--- config.mk ---
export PLATFORM = ihp-sg13g2
export DESIGN_NAME = modulus_16_feeder
export DESIGN_NICKNAME = d
export VERILOG_FILES = /design/src/rtl/modulus_16_feeder.sv
export SDC_FILE = /design/constraint.sdc
export NUM_CORES = 1
export LEC_CHECK = 0
export ABC_AREA = 1
export ABC_CLOCK_PERIOD_IN_PS = 1050
export BUFFER_PORTS_ARGS = -buffer_cell sg13g2_buf_2
export CAP_MARGIN = 15
export CORE_MARGIN = 25
export CORE_UTILIZATION = 42
export CTS_CLUSTER_SIZE = 7
export DETAILED_ROUTE_END_ITERATION = 12
export SYNTH_ARGS = -nofsm -noshare
export SYNTH_HDL_FRONTEND = slang
export SYNTH_SLANG_ARGS = --single-unit
--- constraint.sdc ---
create_clock -name clk -period 1.05 [get_ports clk]
set_input_delay 0.21 -clock clk [delete_from_list [all_inputs] [get_ports clk]]
set_output_delay 0.21 -clock clk [all_outputs]
set_load 0.01 [all_outputs]
--- src/rtl/modulus_16_feeder.sv ---
// ============================================================================
//  Module      : modulus_16_feeder
//  Description : Feeds 16-bit dividend/divisor pairs from an operand FIFO into
//                an external, flopped modulus stage with a fixed 2-edge
//                latency. Each issue carries its operands down a 2-stage
//                valid/tag pipeline. When the result returns, it is stored
//                together with its operands in a result buffer. Issue is
//                throttled so that every in-flight pair is guaranteed a slot
//                in the result buffer.
//                Optional feature macro: MODULUS_16_FEEDER_DIVZERO_EN
//                (flag b==0 pairs and return the dividend as the result).
//  Revision    : 1.0  initial release
// ============================================================================
`default_nettype none
`timescale 1ns/1ps

module modulus_16_feeder #(
    parameter int IN_DEPTH  = 4,
    parameter int OUT_DEPTH = 4
) (
    input  logic        clk,
    input  logic        rst,
    input  logic        in_valid,
    output logic        in_ready,
    input  logic [15:0] in_a,
    input  logic [15:0] in_b,
    output logic [15:0] mod_a,
    output logic [15:0] mod_b,
    input  logic [15:0] mod_result,
    output logic        out_valid,
    input  logic        out_ready,
    output logic [15:0] out_result,
    output logic [15:0] out_a,
    output logic [15:0] out_b,
    output logic        out_div_zero
);

    localparam int c_IW  = $clog2(IN_DEPTH);
    localparam int c_OW  = $clog2(OUT_DEPTH);
    localparam int c_OCW = c_OW + 2;
    localparam logic [c_IW:0]    c_IN_FULL = (c_IW + 1)'(IN_DEPTH);
    localparam logic [c_OCW-1:0] c_OCC_MAX = c_OCW'(OUT_DEPTH);

    // Operand FIFO storage and control
    logic [15:0]     r_in_a_mem [IN_DEPTH];
    logic [15:0]     r_in_b_mem [IN_DEPTH];
    logic [c_IW-1:0] r_in_wr;
    logic [c_IW-1:0] r_in_rd;
    logic [c_IW:0]   r_in_cnt;

    // Held operands and tag pipeline
    logic [15:0] r_mod_a;
    logic [15:0] r_mod_b;
    logic        r_t1_v;
    logic        r_t2_v;
    logic [15:0] r_t1_a;
    logic [15:0] r_t1_b;
    logic [15:0] r_t2_a;
    logic [15:0] r_t2_b;

    // Result buffer storage and control
    logic [15:0]     r_ob_res_mem [OUT_DEPTH];
    logic [15:0]     r_ob_a_mem   [OUT_DEPTH];
    logic [15:0]     r_ob_b_mem   [OUT_DEPTH];
    logic [c_OW-1:0] r_ob_wr;
    logic [c_OW-1:0] r_ob_rd;
    logic [c_OW:0]   r_ob_cnt;

    logic              w_in_push;
    logic              w_issue;
    logic              w_ob_push;
    logic              w_ob_pop;
    logic [c_OCW-1:0]  w_occ;
    logic [15:0]       w_head_a;
    logic [15:0]       w_head_b;
    logic [15:0]       w_cap_res;

    assign w_head_a  = r_in_a_mem[r_in_rd];
    assign w_head_b  = r_in_b_mem[r_in_rd];
    assign in_ready  = (r_in_cnt != c_IN_FULL);
    assign w_in_push = in_valid && in_ready;

    // Buffered results plus results still in the modulus stage
    assign w_occ   = c_OCW'(r_ob_cnt) + c_OCW'(r_t1_v) + c_OCW'(r_t2_v);
    assign w_issue = !rst && (r_in_cnt != '0) && (w_occ < c_OCC_MAX);

    // The modulus stage sees the FIFO head in the issue cycle, else the last issue
    assign mod_a = w_issue ? w_head_a : r_mod_a;
    assign mod_b = w_issue ? w_head_b : r_mod_b;

    assign w_ob_push = r_t2_v;
    assign out_valid = (r_ob_cnt != '0);
    assign w_ob_pop  = out_valid && out_ready;

`ifdef MODULUS_16_FEEDER_DIVZERO_EN
    logic r_t1_dz;
    logic r_t2_dz;
    logic r_ob_dz_mem [OUT_DEPTH];

    // A zero divisor returns the dividend, the modulus stage output is ignored
    assign w_cap_res    = r_t2_dz ? r_t2_a : mod_result;
    assign out_div_zero = out_valid ? r_ob_dz_mem[r_ob_rd] : 1'b0;

    // Divide-by-zero flag follows its pair through the tag pipeline
    always_ff @(posedge clk) begin
        if (rst) begin
            r_t1_dz <= 1'b0;
            r_t2_dz <= 1'b0;
        end else begin
            r_t1_dz <= (w_head_b == 16'd0);
            r_t2_dz <= r_t1_dz;
        end
    end

    // Divide-by-zero flag storage alongside each buffered result
    always_ff @(posedge clk) begin
        if (w_ob_push) begin
            r_ob_dz_mem[r_ob_wr] <= r_t2_dz;
        end
    end
`else
    assign w_cap_res    = mod_result;
    assign out_div_zero = 1'b0;
`endif

    // Output view of the buffer head, zero while the buffer is empty
    assign out_result = out_valid ? r_ob_res_mem[r_ob_rd] : 16'd0;
    assign out_a      = out_valid ? r_ob_a_mem[r_ob_rd]   : 16'd0;
    assign out_b      = out_valid ? r_ob_b_mem[r_ob_rd]   : 16'd0;

    // Operand FIFO write port
    always_ff @(posedge clk) begin
        if (w_in_push) begin
            r_in_a_mem[r_in_wr] <= in_a;
            r_in_b_mem[r_in_wr] <= in_b;
        end
    end

    // Operand FIFO pointers and occupancy; pointers wrap naturally at depth
    always_ff @(posedge clk) begin
        if (rst) begin
            r_in_wr  <= '0;
            r_in_rd  <= '0;
            r_in_cnt <= '0;
        end else begin
            if (w_in_push) r_in_wr <= r_in_wr + 1'b1;
            if (w_issue)   r_in_rd <= r_in_rd + 1'b1;
            case ({w_in_push, w_issue})
                2'b10:   r_in_cnt <= r_in_cnt + 1'b1;
                2'b01:   r_in_cnt <= r_in_cnt - 1'b1;
                default: r_in_cnt <= r_in_cnt;
            endcase
        end
    end

    // Hold registers for mod_a/mod_b and the valid/tag pipeline
    always_ff @(posedge clk) begin
        if (rst) begin
            r_mod_a <= 16'd0;
            r_mod_b <= 16'd0;
            r_t1_v  <= 1'b0;
            r_t2_v  <= 1'b0;
            r_t1_a  <= 16'd0;
            r_t1_b  <= 16'd0;
            r_t2_a  <= 16'd0;
            r_t2_b  <= 16'd0;
        end else begin
            if (w_issue) begin
                r_mod_a <= w_head_a;
                r_mod_b <= w_head_b;
            end
            r_t1_v <= w_issue;
            r_t1_a <= w_head_a;
            r_t1_b <= w_head_b;
            r_t2_v <= r_t1_v;
            r_t2_a <= r_t1_a;
            r_t2_b <= r_t1_b;
        end
    end

    // Result buffer write port
    always_ff @(posedge clk) begin
        if (w_ob_push) begin
            r_ob_res_mem[r_ob_wr] <= w_cap_res;
            r_ob_a_mem[r_ob_wr]   <= r_t2_a;
            r_ob_b_mem[r_ob_wr]   <= r_t2_b;
        end
    end

    // Result buffer pointers and occupancy
    always_ff @(posedge clk) begin
        if (rst) begin
            r_ob_wr  <= '0;
            r_ob_rd  <= '0;
            r_ob_cnt <= '0;
        end else begin
            if (w_ob_push) r_ob_wr <= r_ob_wr + 1'b1;
            if (w_ob_pop)  r_ob_rd <= r_ob_rd + 1'b1;
            case ({w_ob_push, w_ob_pop})
                2'b10:   r_ob_cnt <= r_ob_cnt + 1'b1;
                2'b01:   r_ob_cnt <= r_ob_cnt - 1'b1;
                default: r_ob_cnt <= r_ob_cnt;
            endcase
        end
    end

endmodule

`default_nettype wire
* Yosys cells after proc, flatten, opt, wreduce, memory -nomap -nowiden
Memories as Yosys holds them, arrays and structs flattened. A register that Yosys moved wholly into a read port is not among the register bits.
Cells that the tools add are included.
** Cells by class
- Add/subtract/negate cells :: 10
- Multiply operators :: 0
- Div/mod/pow operators :: 0
- $lt $le $gt $ge :: 1
- Equality and inequality tests :: 5
- Shift-type cells :: 0
- Mux-type cells :: 21
- Bitwise gates (word level) :: 0
- Reductions and logical operators :: 9
** Operators with widths (count)
- 2-to-1 mux 16 bit :: 5
- 2-to-1 mux 2 bit :: 10
- one-hot mux 3 bit (2 select lines) :: 2
- adder 2 x 1 -> 2 bit (second input constant) :: 4
- adder 3 x 1 -> 3 bit (second input constant) :: 2
- nonzero test 3 bit :: 2
- subtractor 3 x 1 -> 3 bit (second input constant) :: 2
- adder 3 x 1 -> 4 bit :: 1
- adder 4 x 1 -> 4 bit :: 1
- == test 2 x 1 -> 1 bit (second input constant) :: 2
- == test 2 bit (second input constant) :: 2
- logical AND 1 bit :: 4
- less-than comparator 4 x 3 -> 1 bit (second input constant) :: 1
- 2-to-1 mux 1 bit :: 4
- nonzero test 2 bit :: 2
- inequality test 3 bit (second input constant) :: 1
- logical NOT 1 bit :: 1
** Storage, ports and cells
- Flip-flop bits (word level) :: 112
- Bits in latches :: 0
- Memory bits (writable) :: 320
- ROM bits :: 0
- Memories kept :: 5
** Memories
- r_in_a_mem :: depth 4, bits a word 16, rd ports 1, clocked after memory_dff 1, wr ports 1, line 45 : logic [15:0] r_in_a_mem [IN_DEPTH];
- r_in_b_mem :: depth 4, bits a word 16, rd ports 1, clocked after memory_dff 1, wr ports 1, line 46 : logic [15:0] r_in_b_mem [IN_DEPTH];
- r_ob_a_mem :: depth 4, bits a word 16, rd ports 1, clocked after memory_dff 1, wr ports 1, line 63 : logic [15:0] r_ob_a_mem [OUT_DEPTH];
- r_ob_b_mem :: depth 4, bits a word 16, rd ports 1, clocked after memory_dff 1, wr ports 1, line 64 : logic [15:0] r_ob_b_mem [OUT_DEPTH];
- r_ob_res_mem :: depth 4, bits a word 16, rd ports 1, clocked after memory_dff 1, wr ports 1, line 62 : logic [15:0] r_ob_res_mem [OUT_DEPTH];

* Depth between registers and ports, before layout
Gate-level depths: netlist (run 1).
- Depth in word-level cells :: 6
- Mapped depth :: 10

* Least setup slack after synthesis (run 1)
No wires, ideal clock.
- Path type :: input -> output
- From :: input rst
- To :: output mod_a[0]
- Arrival time :: 773 ps
- Required time :: 840 ps
- Slack :: 67 ps
- Stages :: 8
- Path buffers :: 1
- Cell sequence :: inv_2 nand2_1 a21oi_2 nand2_2 inv_8 buf_16 nor2_1 a21oi_2
** Between the ends
- Word-level cells in the longest chain between the ends :: 4
** Ends and longest elaborated chain
- start: declaration :: line 22 : input logic rst,
- logical NOT 1 bit :: line 85 : assign w_issue = !rst && (r_in_cnt != '0) && (w_occ < c_OCC_MAX);
- logical AND 1 bit (2 in a row) :: line 85
- 2-to-1 mux 16 bit
- end: declaration :: line 27 : output logic [15:0] mod_a,
No other way between the ends.

==> results.py, run 1 <==
metrics = {
    "routing": {
        "dr_wl_metal4_um": 1580,
        "viasPerCell": 5.31,
        "wl_metal2_um": 43200,
        "drtAntennaViolNets": 0,
        "firstDrtPassIters": 5,
        "wl_metal3_um": 29700,
        "drc": 0,
        "drt_iter0_drc": 661,
        "wl_um": 74600,
        "top_layer": "Metal5",
        "avgRoutedWirePerCell_um": 24.5,
        "routed-via-count": 16178,
    },
    "die": {
        "start_util": 0.429,
        "die_h_um": 342,
        "die_x_um": 342,
        "core_mm2": 0.0838,
        "fp-row-count": 76,
        "ioPinCount": 135,
        "die_area_mm2": 0.117,
        "well_tap_count": 0,
    },
    "sta": {
        "fin_setup_tns_ns": -60.24,
        "post-route-period-util": 1.41,
        "min_period_ns": 1.49,
        "fmax_ghz": 0.673,
        "fin_ws_ns": -0.435,
        "grt_setup_unrepaired": "true",
        "setup_viol_count_final": 253,
        "skew_ns": 0.00745,
        "drv_fanout": 1,
        "relSlewSlack": 0.898,
        "worst_slew_pin_slew_ns": 0.256,
        "finalHoldViolations": 0,
        "drv_slew": 0,
    },
    "cells_and_area": {
        "drive_gt1_frac": 0.268,
        "final_common_cell": "tiehi",
        "area_growth_pct": 46.4,
        "n_fill_cell": 3983,
        "layout.nets": 3097,
        "final_cell_mix": "tiehi, dfrbpq_1, o21ai_1",
        "diodes": 0,
    },
    "pwr": {
        "power.net_switching_uw": 16900,
        "seqPwrFrac": 0.441,
        "max-vdd-ir-drop_uv": 24400,
        "p_clk_frac": 0.236,
        "pwr-share-comb": 0.323,
        "p_sw_frac": 0.241,
        "power.density_mw_per_mm2": 1330,
        "p_leak_uw": 2.46,
        "total_power_uw": 70100,
        "p_int_uw": 53200,
    },
    "synthesis": {
        "avgSynthCellArea_um2": 17.4,
        "synth_cells": 2066,
        "syn-cell-area_mm2": 0.0359,
        "ys_ff_latch": 436,
        "synth_seq_area_share": 0.594,
        "synth_cell_types": 28,
        "yosys_warnings": 1,
    },
    "cts": {
        "cts-root-buf": "buf_16",
        "htreeDepth": 4,
        "holdBufCountCts": 0,
        "cts_made_buffers": 80,
        "cts_buffer_depth": 3,
        "clock_sinks": 436,
        "clkLatencyLatePin_ns": 0.32,
        "cts.clk_slew.worst_paths_ns": 0.02,
        "cts_tree": "done",
    },
    "critical_path": {
        "r2r-end": "r_in_b_mem[1][1]$_DFFE_PP_",
        "crit_type": "reg -> out",
        "worstRegToRegCells": 12,
        "cp.required_ns": 0.84,
        "end_kind": "primary output",
        "path_max_fanout": 6,
        "r2r_slack_ns": -0.30,
        "crit_arrival_ns": 1.28,
        "reg2reg_from": "r_in_cnt[0]$_SDFFE_PP0P_",
        "startpoint_type": "register",
    },
    "hold_path": {
        "hold_path.class": "in -> reg",
        "min_path_cells": 3,
        "hp-start": "in_a[12]",
        "whs_endpoint": "r_in_a_mem[2][12]$_DFFE_PP_",
    },
    "place": {
        "routabilityCongestion": 0.512,
        "pre_cts_slack_ns": -0.286,
        "io_buffers": 133,
        "post-dp-hpwl_um": 53200,
    },
    "status": {
        "status": "finished, violations left",
        "violations": "max-fanout violations, negative setup slack",
    },
    "grt": {
        "grt_overflow": 0,
        "antenna_found_initial": 0,
        "track_usage": 0.0800,
        "grt_pass1_wl_um": 113000,
        "grt_pass1_vias": 16788,
        "grt_start_max_net_pins": 17,
    },
    "flow_run": {
        "cap_violations": 0,
    },
}
-- timing repair --
action	in CTS	in global routing
resized for setup	375	225
hold endpoints to repair	0	0
setup endpoints to repair	330	431
setup buffers	114	57
pin swaps	95	66
-- per-stage QoR --
step	std cells	util	hold slack, ns	area [µm²]
floorplan	2501	-	0.246	39100
CTS	3053	0.608	0.0824	51000
global placement	2886	0.516	0.249	43300
finish	3045	0.628	0.129	52600
global route	3045	0.628	0.0995	52600
detailed placement	2887	0.516	0.249	43300
-- routing by layer --
metal,global-route usage,up-vias
Metal5,0,-
Metal2,0.207,7265
Metal1,-,8652
Metal3,0.121,259
Metal4,0.00105,2
-- flip-flops by register name, summed over array words and instances, names as in the netlist, 3 cells and up, named ones only --
name,flops
r_in_a_mem,64
r_in_b_mem,64
r_ob_a_mem,64
r_ob_b_mem,64
r_ob_res_mem,64
r_mod_a,16
r_mod_b,16
r_t1_a,16
r_t1_b,16
r_t2_a,16
r_t2_b,16
r_in_cnt,3
r_ob_cnt,3
-- area by class of cell --
type	instances	area (µm²)	area share
Multi-Input combinational cell	1299	12600	0.239
Clock buffer	82	3720	0.0707
Timing Repair Buffer	611	10700	0.204
Tie cell	437	3170	0.0603
Sequential cell	436	21400	0.406
Inverter	180	1040	0.0198
-- how the worst max path moves through the flow --
stage	startpoint	end	slack [ns]	cells after the start
finish	register	mod_a[4]	-0.44	8
global route	register	mod_b[15]	-0.59	9
CTS	register	mod_a[12]	-0.47	9
global placement	register	mod_a[7]	-0.20	8
detailed placement	register	out_a[11]	-0.29	9
floorplan	rst	mod_a[0]	0.07	8
-- critical path, cell delays in order, from the launching register on --
cell,delay (ns)
dfrbpq_2,0.20
buf_8,0.10
buf_16,0.08
buf_8,0.07
mux2_1,0.17
a21oi_2,0.07
buf_2,0.11
a21oi_2,0.07
buf_2,0.09
-- synthesized netlist by cell type --
| cell | instances | share of area |
|---|---|---|
| nand3b_1 | 1 | 0.00035 |
| o21ai_1 | 357 | 0.090 |
| a21oi_2 | 33 | 0.013 |
| inv_4 | 1 | 0.00030 |
| buf_2 | 43 | 0.011 |
| nand4_1 | 2 | 0.00061 |
| inv_2 | 4 | 0.00081 |
| and3_1 | 2 | 0.00071 |
| inv_8 | 1 | 0.00050 |
| a21oi_1 | 218 | 0.055 |
| nand2_1 | 290 | 0.059 |
| nand3_1 | 52 | 0.013 |
| nor2_2 | 30 | 0.0091 |
| buf_4 | 34 | 0.014 |
| buf_16 | 4 | 0.0050 |
| and2_1 | 32 | 0.0081 |
| nand2b_1 | 96 | 0.024 |
| tielo | 1 | 0.00020 |
| inv_1 | 174 | 0.026 |
| dfrbpq_1 | 436 | 0.59 |
| mux2_1 | 32 | 0.016 |
| nor2_1 | 99 | 0.020 |
| nor3_1 | 8 | 0.0020 |
| buf_1 | 46 | 0.0093 |
| tiehi | 1 | 0.00020 |
| nand2_2 | 9 | 0.0027 |
| nor2b_1 | 38 | 0.0096 |
| buf_8 | 22 | 0.014 |
-- kinds of logic (layout without fill, tap and decap cells) --
| family | after synthesis | after routing | share of synthesized area |
|---|---|---|---|
| AO/OA/AOI/OAI | 608 | 608 | 0.159 |
| buffers and inverters | 329 | 873 | 0.0814 |
| flip-flops | 436 | 436 | 0.594 |
| other | 2 | 437 | 0.000404 |
| multiplexers | 32 | 32 | 0.0162 |
| AND/OR/NAND/NOR | 659 | 659 | 0.149 |
-- power by group through the flow --
stage	combinational [µW]	clock (µW)	sequential, µW
after floorplan	8830	0	30300
after global placement	15400	0	30700
after detailed placement	15700	0	30900
after CTS	21000	16700	30800
after global routing	24500	17400	31200
final	22600	16600	30900
Power figures use the tool's default switching activity.
==> run 2: changes to the inputs <==
- ABC_AREA: 1 -> default
==> run 2 against run 1 <==
The flow still finishes with violations (max-fanout violations, negative setup slack); first-iteration DRC count fell by 48%; global-route usage decreased by 1.4 points; final cell count decreased by 34%; clock skew decreased by 0.0017 ns; wire length is 24% lower; core utilization shrank 4.5 points; setup slack worse by 0.064 ns; synthesized area is 5.4% lower; clock power is essentially flat; critical endpoint is now mod_b[12]; total power shrank 18%; maximum frequency decreased by 4.1%.
==> results.py, run 2 <==
metrics = {
    "status": {
        "status": "finished, violations left",
        "violations": "max-fanout violations, negative setup slack",
    },
    "hold_path": {
        "hold_path.class": "in -> reg",
        "whs_endpoint": "r_ob_res_mem[3][12]$_DFFE_PP_",
        "hp-start": "mod_result[12]",
        "min_path_cells": 2,
    },
    "grt": {
        "grt_overflow": 0,
        "grt_start_max_net_pins": 17,
        "antenna_found_initial": 0,
        "grt_pass1_wl_um": 86400,
        "track_usage": 0.0660,
        "grt_pass1_vias": 12025,
    },
    "routing": {
        "drt_iter0_drc": 345,
        "drc": 0,
        "routed-via-count": 10568,
        "wl_um": 56900,
        "firstDrtPassIters": 4,
        "avgRoutedWirePerCell_um": 28.3,
        "viasPerCell": 5.27,
        "drtAntennaViolNets": 0,
    },
    "critical_path": {
        "cp.required_ns": 0.84,
        "end_kind": "primary output",
        "r2r_slack_ns": -0.27,
        "worstRegToRegCells": 10,
        "crit_arrival_ns": 1.34,
        "critPathSlowestCell": "dfrbpq_2",
        "path_max_fanout": 7,
        "path_cells": "o21ai_1, a21oi_2, nor2b_2, buf_8, buf_8, mux2_1, buf_2",
        "crit_type": "reg -> out",
        "r2r-end": "r_in_cnt[1]$_SDFFE_PP0P_",
        "max_stage_delay_ns": 0.19,
        "reg2reg_from": "r_t2_v$_SDFF_PP0_",
        "cpMostUsedCell": "buf_8",
        "startpoint_type": "register",
    },
    "flow_run": {
        "cap_violations": 0,
    },
    "pwr": {
        "p_sw_frac": 0.180,
        "p_int_uw": 46900,
        "power.net_switching_uw": 10300,
        "pwr-share-comb": 0.198,
        "total_power_uw": 57200,
        "max-vdd-ir-drop_uv": 16300,
        "p_leak_uw": 2.50,
        "seqPwrFrac": 0.513,
        "p_clk_frac": 0.289,
        "power.density_mw_per_mm2": 1240,
    },
    "die": {
        "well_tap_count": 0,
        "fp-row-count": 74,
        "die_x_um": 335,
        "die_h_um": 335,
        "die_area_mm2": 0.112,
        "start_util": 0.428,
        "core_mm2": 0.0794,
        "ioPinCount": 135,
    },
    "synthesis": {
        "synth_cells": 1184,
        "synth_area_leaders": "dfrbpq_1, mux2_1, mux4_1",
        "synth_area_leader_cell": "dfrbpq_1",
        "synth.most_common_cell": "dfrbpq_1",
        "synth_seq_area_share": 0.628,
        "syn-cell-area_mm2": 0.0340,
        "ys_ff_latch": 436,
        "synth_cell_types": 37,
        "yosysTopAreaCellShare": 0.628,
        "avgSynthCellArea_um2": 28.7,
        "synthFlopType": "dfrbpq_1",
        "yosys_warnings": 1,
        "synth_common_cells": "dfrbpq_1, mux2_1, and2_1",
    },
    "place": {
        "place_area_mm2": 0.0404,
        "routabilityCongestion": 0.504,
        "dpl.cell_count": 1871,
        "post-dp-hpwl_um": 42000,
        "io_buffers": 133,
    },
    "cells_and_area": {
        "drive_gt1_frac": 0.217,
        "final_cell_count_no_fill": 2006,
        "final_cell_mix": "tiehi, dfrbpq_1, mux2_1",
        "final_common_cell": "tiehi",
        "fin_area_mm2": 0.0462,
        "area_growth_pct": 35.9,
        "n_fill_cell": 3806,
        "diodes": 0,
        "layout.nets": 2058,
    },
    "cts": {
        "clkLatencyLatePin_ns": 0.31,
        "cts_tree": "done",
        "cts.clk_slew.worst_paths_ns": 0.02,
        "cts_made_buffers": 80,
        "cts_buffer_depth": 3,
        "holdBufCountCts": 0,
        "clock_sinks": 436,
        "htreeDepth": 4,
        "cts-root-buf": "buf_16",
    },
    "sta": {
        "min_period_ns": 1.55,
        "fin_ws_ns": -0.499,
        "post-route-period-util": 1.48,
        "fin_setup_tns_ns": -47.84,
        "drv_fanout": 1,
        "skew_ns": 0.00576,
        "worst_slew_pin_slew_ns": 0.187,
        "setup_viol_count_final": 250,
        "grt_setup_unrepaired": "true",
        "hold-worst-slack_ns": 0.112,
        "finalHoldViolations": 0,
        "relSlewSlack": 0.926,
        "drv_slew": 0,
        "fmax_ghz": 0.645,
    },
}
[run 2: changes by cell type in the layout (fill, tap and decap cells not counted), sizes merged, moves of 94 or more]
cell / before / now
a21oi: 251 / 5
buf: 693 / 476
inv: 180 / 8
mux2: 32 / 354
nand2: 299 / 7
nand2b: 96 / 2
nor2: 129 / 18
o21ai: 357 / 5
[run 2: area by class of cell]
type                       count  area [µm²]  share of cell area
sequential                   436       21400               0.463
multi-input combinational    649       11600               0.252
timing repair buffer         394        6240               0.135
clock buffer                  82        3720              0.0805
tie                          437        3170              0.0687
inverter                       8        58.1             0.00126
[run 2: worst max-delay path by stage]
stage,from,endpoint,depth (start not counted)
floorplan,r_in_cnt[0]$_SDFFE_PP0P_,r_in_a_mem[0][10]$_DFFE_PP_,7
global placement,rst,mod_b[3],7
detailed placement,rst,mod_b[11],7
CTS,r_in_cnt[2]$_SDFFE_PP0P_,mod_b[12],7
global route,r_in_cnt[2]$_SDFFE_PP0P_,mod_b[12],7
finish,r_t2_v$_SDFF_PP0_,mod_b[12],7
[run 2: cells by family after synthesis]
group	share of synthesized area
xor gates and xnor gates	0.00470
DFF	0.628
AOI/OAI and AO/OA	0.00363
muxes	0.280
and+or+nand+nor	0.0515
other	0.000427
buffers and inverters	0.0315
[run 2: routing by layer]
metal   routed length, µm  part of all wire  track usage  vias up
Metal2              30600              0.54        0.157     4640
Metal3              25900              0.46        0.111       49
Metal4                362            0.0064     0.000720        2
Metal1                  -                 -            -     5877
Metal5                  1          0.000018            0        -
[run 2: power groups by stage]
stage                     clock (µW)  sequential (µW)  combinational [µW]
after floorplan                    0            28900                7020
after global placement             0            29400               10000
after detailed placement           0            29500               10100
after CTS                      16700            29300               11100
after global routing           17300            29700               12200
final                          16500            29300               11300
[run 2: worst max-delay path, delay by kind of cell (launching register included)]
family / cells / cell delay, ns
buffers and inverters: 3 / 0.32
AO/OA/AOI/OAI: 2 / 0.21
flip-flops: 1 / 0.19
multiplexers: 1 / 0.18
AND/OR/NAND/NOR: 1 / 0.11
[run 2: stage by stage]
| stage | setup slack (ns) | utilization |
|---|---|---|
| 3_5_place_dp | -0.238 | 0.509 |
| 4_1_cts | -0.566 | 0.571 |
| 3_3_place_gp | -0.207 | 0.509 |
| 6_report | -0.499 | 0.582 |
| 2_1_floorplan | -0.0810 | - |
| 5_1_grt | -0.646 | 0.582 |
[run 2: what timing repair did]
action / CTS / global route
endpoints found under the setup margin: 432 / 442
pin swaps: 27 / 6
gates resized for setup: 96 / 76
hold endpoints to repair: 0 / 0
setup buffers: 39 / 27
==> run 3: changes to the inputs <==
- ABC_AREA: default -> 1
- ABC_CLOCK_PERIOD_IN_PS: 1050 -> 1370
- clock period: 1.05 -> 1.37 ns (I/O delays scaled with it)
==> run 3 against run 2 <==
Critical path type unchanged; sequential cell count is the same; setup slack gained 0.29 ns; clock power shrank 23%; non-clock buffer count grew 189; via count grew 51%; wire length grew 26%; the run still ends with max-fanout violations, negative setup slack unresolved; final cell count grew 50%; register-to-register slack gained 0.09 ns; largest power group unchanged.
==> results.py, run 3 (same netlist as run 1, synthesis figures left out) <==
metrics = {
    "cts": {
        "clkLatencyLatePin_ns": 0.31,
        "cts.clk_slew.worst_paths_ns": 0.02,
        "cts_made_buffers": 80,
        "cts_tree": "done",
        "cts_buffer_depth": 3,
        "clock_sinks": 436,
        "htreeDepth": 4,
        "cts-root-buf": "buf_16",
    },
    "critical_path": {
        "r2r_slack_ns": -0.18,
        "cp.required_ns": 1.10,
        "crit_family": "compound AO/OA/AOI/OAI gates",
        "startpoint_type": "register",
        "worstRegToRegCells": 17,
        "crit_type": "reg -> out",
        "path_max_fanout": 8,
        "max_stage_delay_ns": 0.22,
        "r2r-end": "r_mod_a[3]$_SDFF_PP0_",
        "end_kind": "primary output",
        "cpMostUsedCell": "a21oi_2",
        "crit_arrival_ns": 1.31,
        "crit_buf_inv": 4,
        "critPathSlowestCell": "dfrbpq_2",
        "path_cells": "buf_8, buf_16, buf_8, o21ai_1, a21oi_2, a21oi_2, a21oi_2, buf_2",
    },
    "die": {
        "die_x_um": 342,
        "start_util": 0.429,
        "well_tap_count": 0,
        "core_mm2": 0.0838,
        "die_h_um": 342,
        "ioPinCount": 135,
        "die_area_mm2": 0.117,
        "fp-row-count": 76,
    },
    "sta": {
        "grt_setup_unrepaired": "true",
        "setup_viol_count_final": 80,
        "worst_slew_pin_slew_ns": 0.233,
        "drv_fanout": 1,
        "finalHoldViolations": 0,
        "fin_setup_tns_ns": -8.04,
        "post-route-period-util": 1.15,
        "drv_slew": 0,
        "fin_ws_ns": -0.210,
        "fmax_ghz": 0.633,
        "relSlewSlack": 0.907,
        "min_period_ns": 1.58,
        "skew_ns": 0.00439,
    },
    "routing": {
        "wl_um": 71600,
        "viasPerCell": 5.31,
        "drt_iter0_drc": 697,
        "drc": 0,
        "firstDrtPassIters": 5,
        "drtAntennaViolNets": 0,
        "routed-via-count": 16006,
        "avgRoutedWirePerCell_um": 23.7,
    },
    "pwr": {
        "power.density_mw_per_mm2": 1050,
        "total_power_uw": 52200,
        "max-vdd-ir-drop_uv": 37800,
        "p_leak_uw": 2.55,
    },
    "cells_and_area": {
        "diodes": 0,
        "area_growth_pct": 38.2,
        "n_fill_cell": 4232,
        "drive_gt1_frac": 0.210,
        "final_cell_mix": "tiehi, dfrbpq_1, o21ai_1",
        "layout.nets": 3069,
        "seq_area_mm2": 0.0214,
        "final_common_cell": "tiehi",
        "multi_input_area_mm2": 0.0123,
    },
    "grt": {
        "antenna_found_initial": 0,
        "track_usage": 0.0780,
        "grt_overflow": 0,
        "grt_start_max_net_pins": 17,
        "grt_pass1_wl_um": 110000,
        "grt_pass1_vias": 16371,
    },
    "status": {
        "status": "finished, violations left",
        "violations": "max-fanout violations, negative setup slack",
    },
    "hold_path": {
        "hold_path.class": "in -> reg",
        "whs_endpoint": "r_ob_res_mem[3][4]$_DFFE_PP_",
        "hp-start": "mod_result[4]",
        "min_path_cells": 3,
    },
    "place": {
        "post-dp-hpwl_um": 52200,
        "io_buffers": 133,
        "routabilityCongestion": 0.506,
    },
    "flow_run": {
        "cap_violations": 0,
    },
}
==> run 3: cell types whose count changed in the layout (fill, tap and decap cells not counted), sizes merged, moves of 111 or more <==
cell	before	now
nand2	7	299
nor2	18	129
o21ai	5	357
mux2	354	32
buf	476	665
inv	8	180
a21oi	5	251
==> run 3: per-layer routing <==
layer   global-route usage  up-vias  wire, µm  share of wire
Metal4            0.000180        6      1390          0.019
Metal2               0.200     7228     40700           0.57
Metal1                   -     8554         -              -
Metal3               0.120      218     29500           0.41
Metal5                   0        -        36        0.00050
==> run 3: where the power goes <==
group	switching, µW	internal, µW	total (µW)
Combinational	7360	8560	15900
Sequential	1220	22400	23600
Clock	4010	8680	12700
Total	12600	39600	52200
==> run 3: timing repair <==
item                       in CTS  in global routing
setup endpoints to repair      80                189
pin swaps                      89                 66
setup buffers                  75                 64
hold buffers                    0                  0
resized for setup             281                103
==> run 3: stage by stage <==
step / hold WS [ns] / instances / utilization / instance area [µm²] / setup slack (ns)
after floorplan: 0.246 / 2501 / - / 39100 / 0.259
after global placement: 0.250 / 2831 / 0.501 / 42000 / -0.0259
after detailed placement: 0.249 / 2832 / 0.501 / 42000 / -0.0431
after CTS: 0.140 / 2978 / 0.581 / 48700 / -0.229
after global routing: 0.155 / 3017 / 0.592 / 49700 / -0.306
final: 0.198 / 3017 / 0.592 / 49700 / -0.210
==> run 3: final cells by class <==
class	count	area share
Inverter	180	0.0209
Tie cell	437	0.0639
Timing Repair Buffer	583	0.163
Multi-Input combinational cell	1299	0.247
Clock buffer	82	0.0749
Sequential cell	436	0.431
==> run 3: how the worst max path moves through the flow <==
stage	startpoint	to	slack, ns	cells past startpoint
6_report	register	mod_b[4]	-0.21	8
5_1_grt	register	mod_a[3]	-0.31	9
4_1_cts	register	mod_a[3]	-0.23	9
3_5_place_dp	rst	mod_b[15]	-0.04	11
2_1_floorplan	rst	mod_a[0]	0.26	8
3_3_place_gp	rst	mod_b[15]	-0.03	11
==> run 3: tightest hold or removal path: cells and delay by family <==
family / cells / cell delay [ns]
compound gates: 1 / 0.07
buf+inv: 2 / 0.13
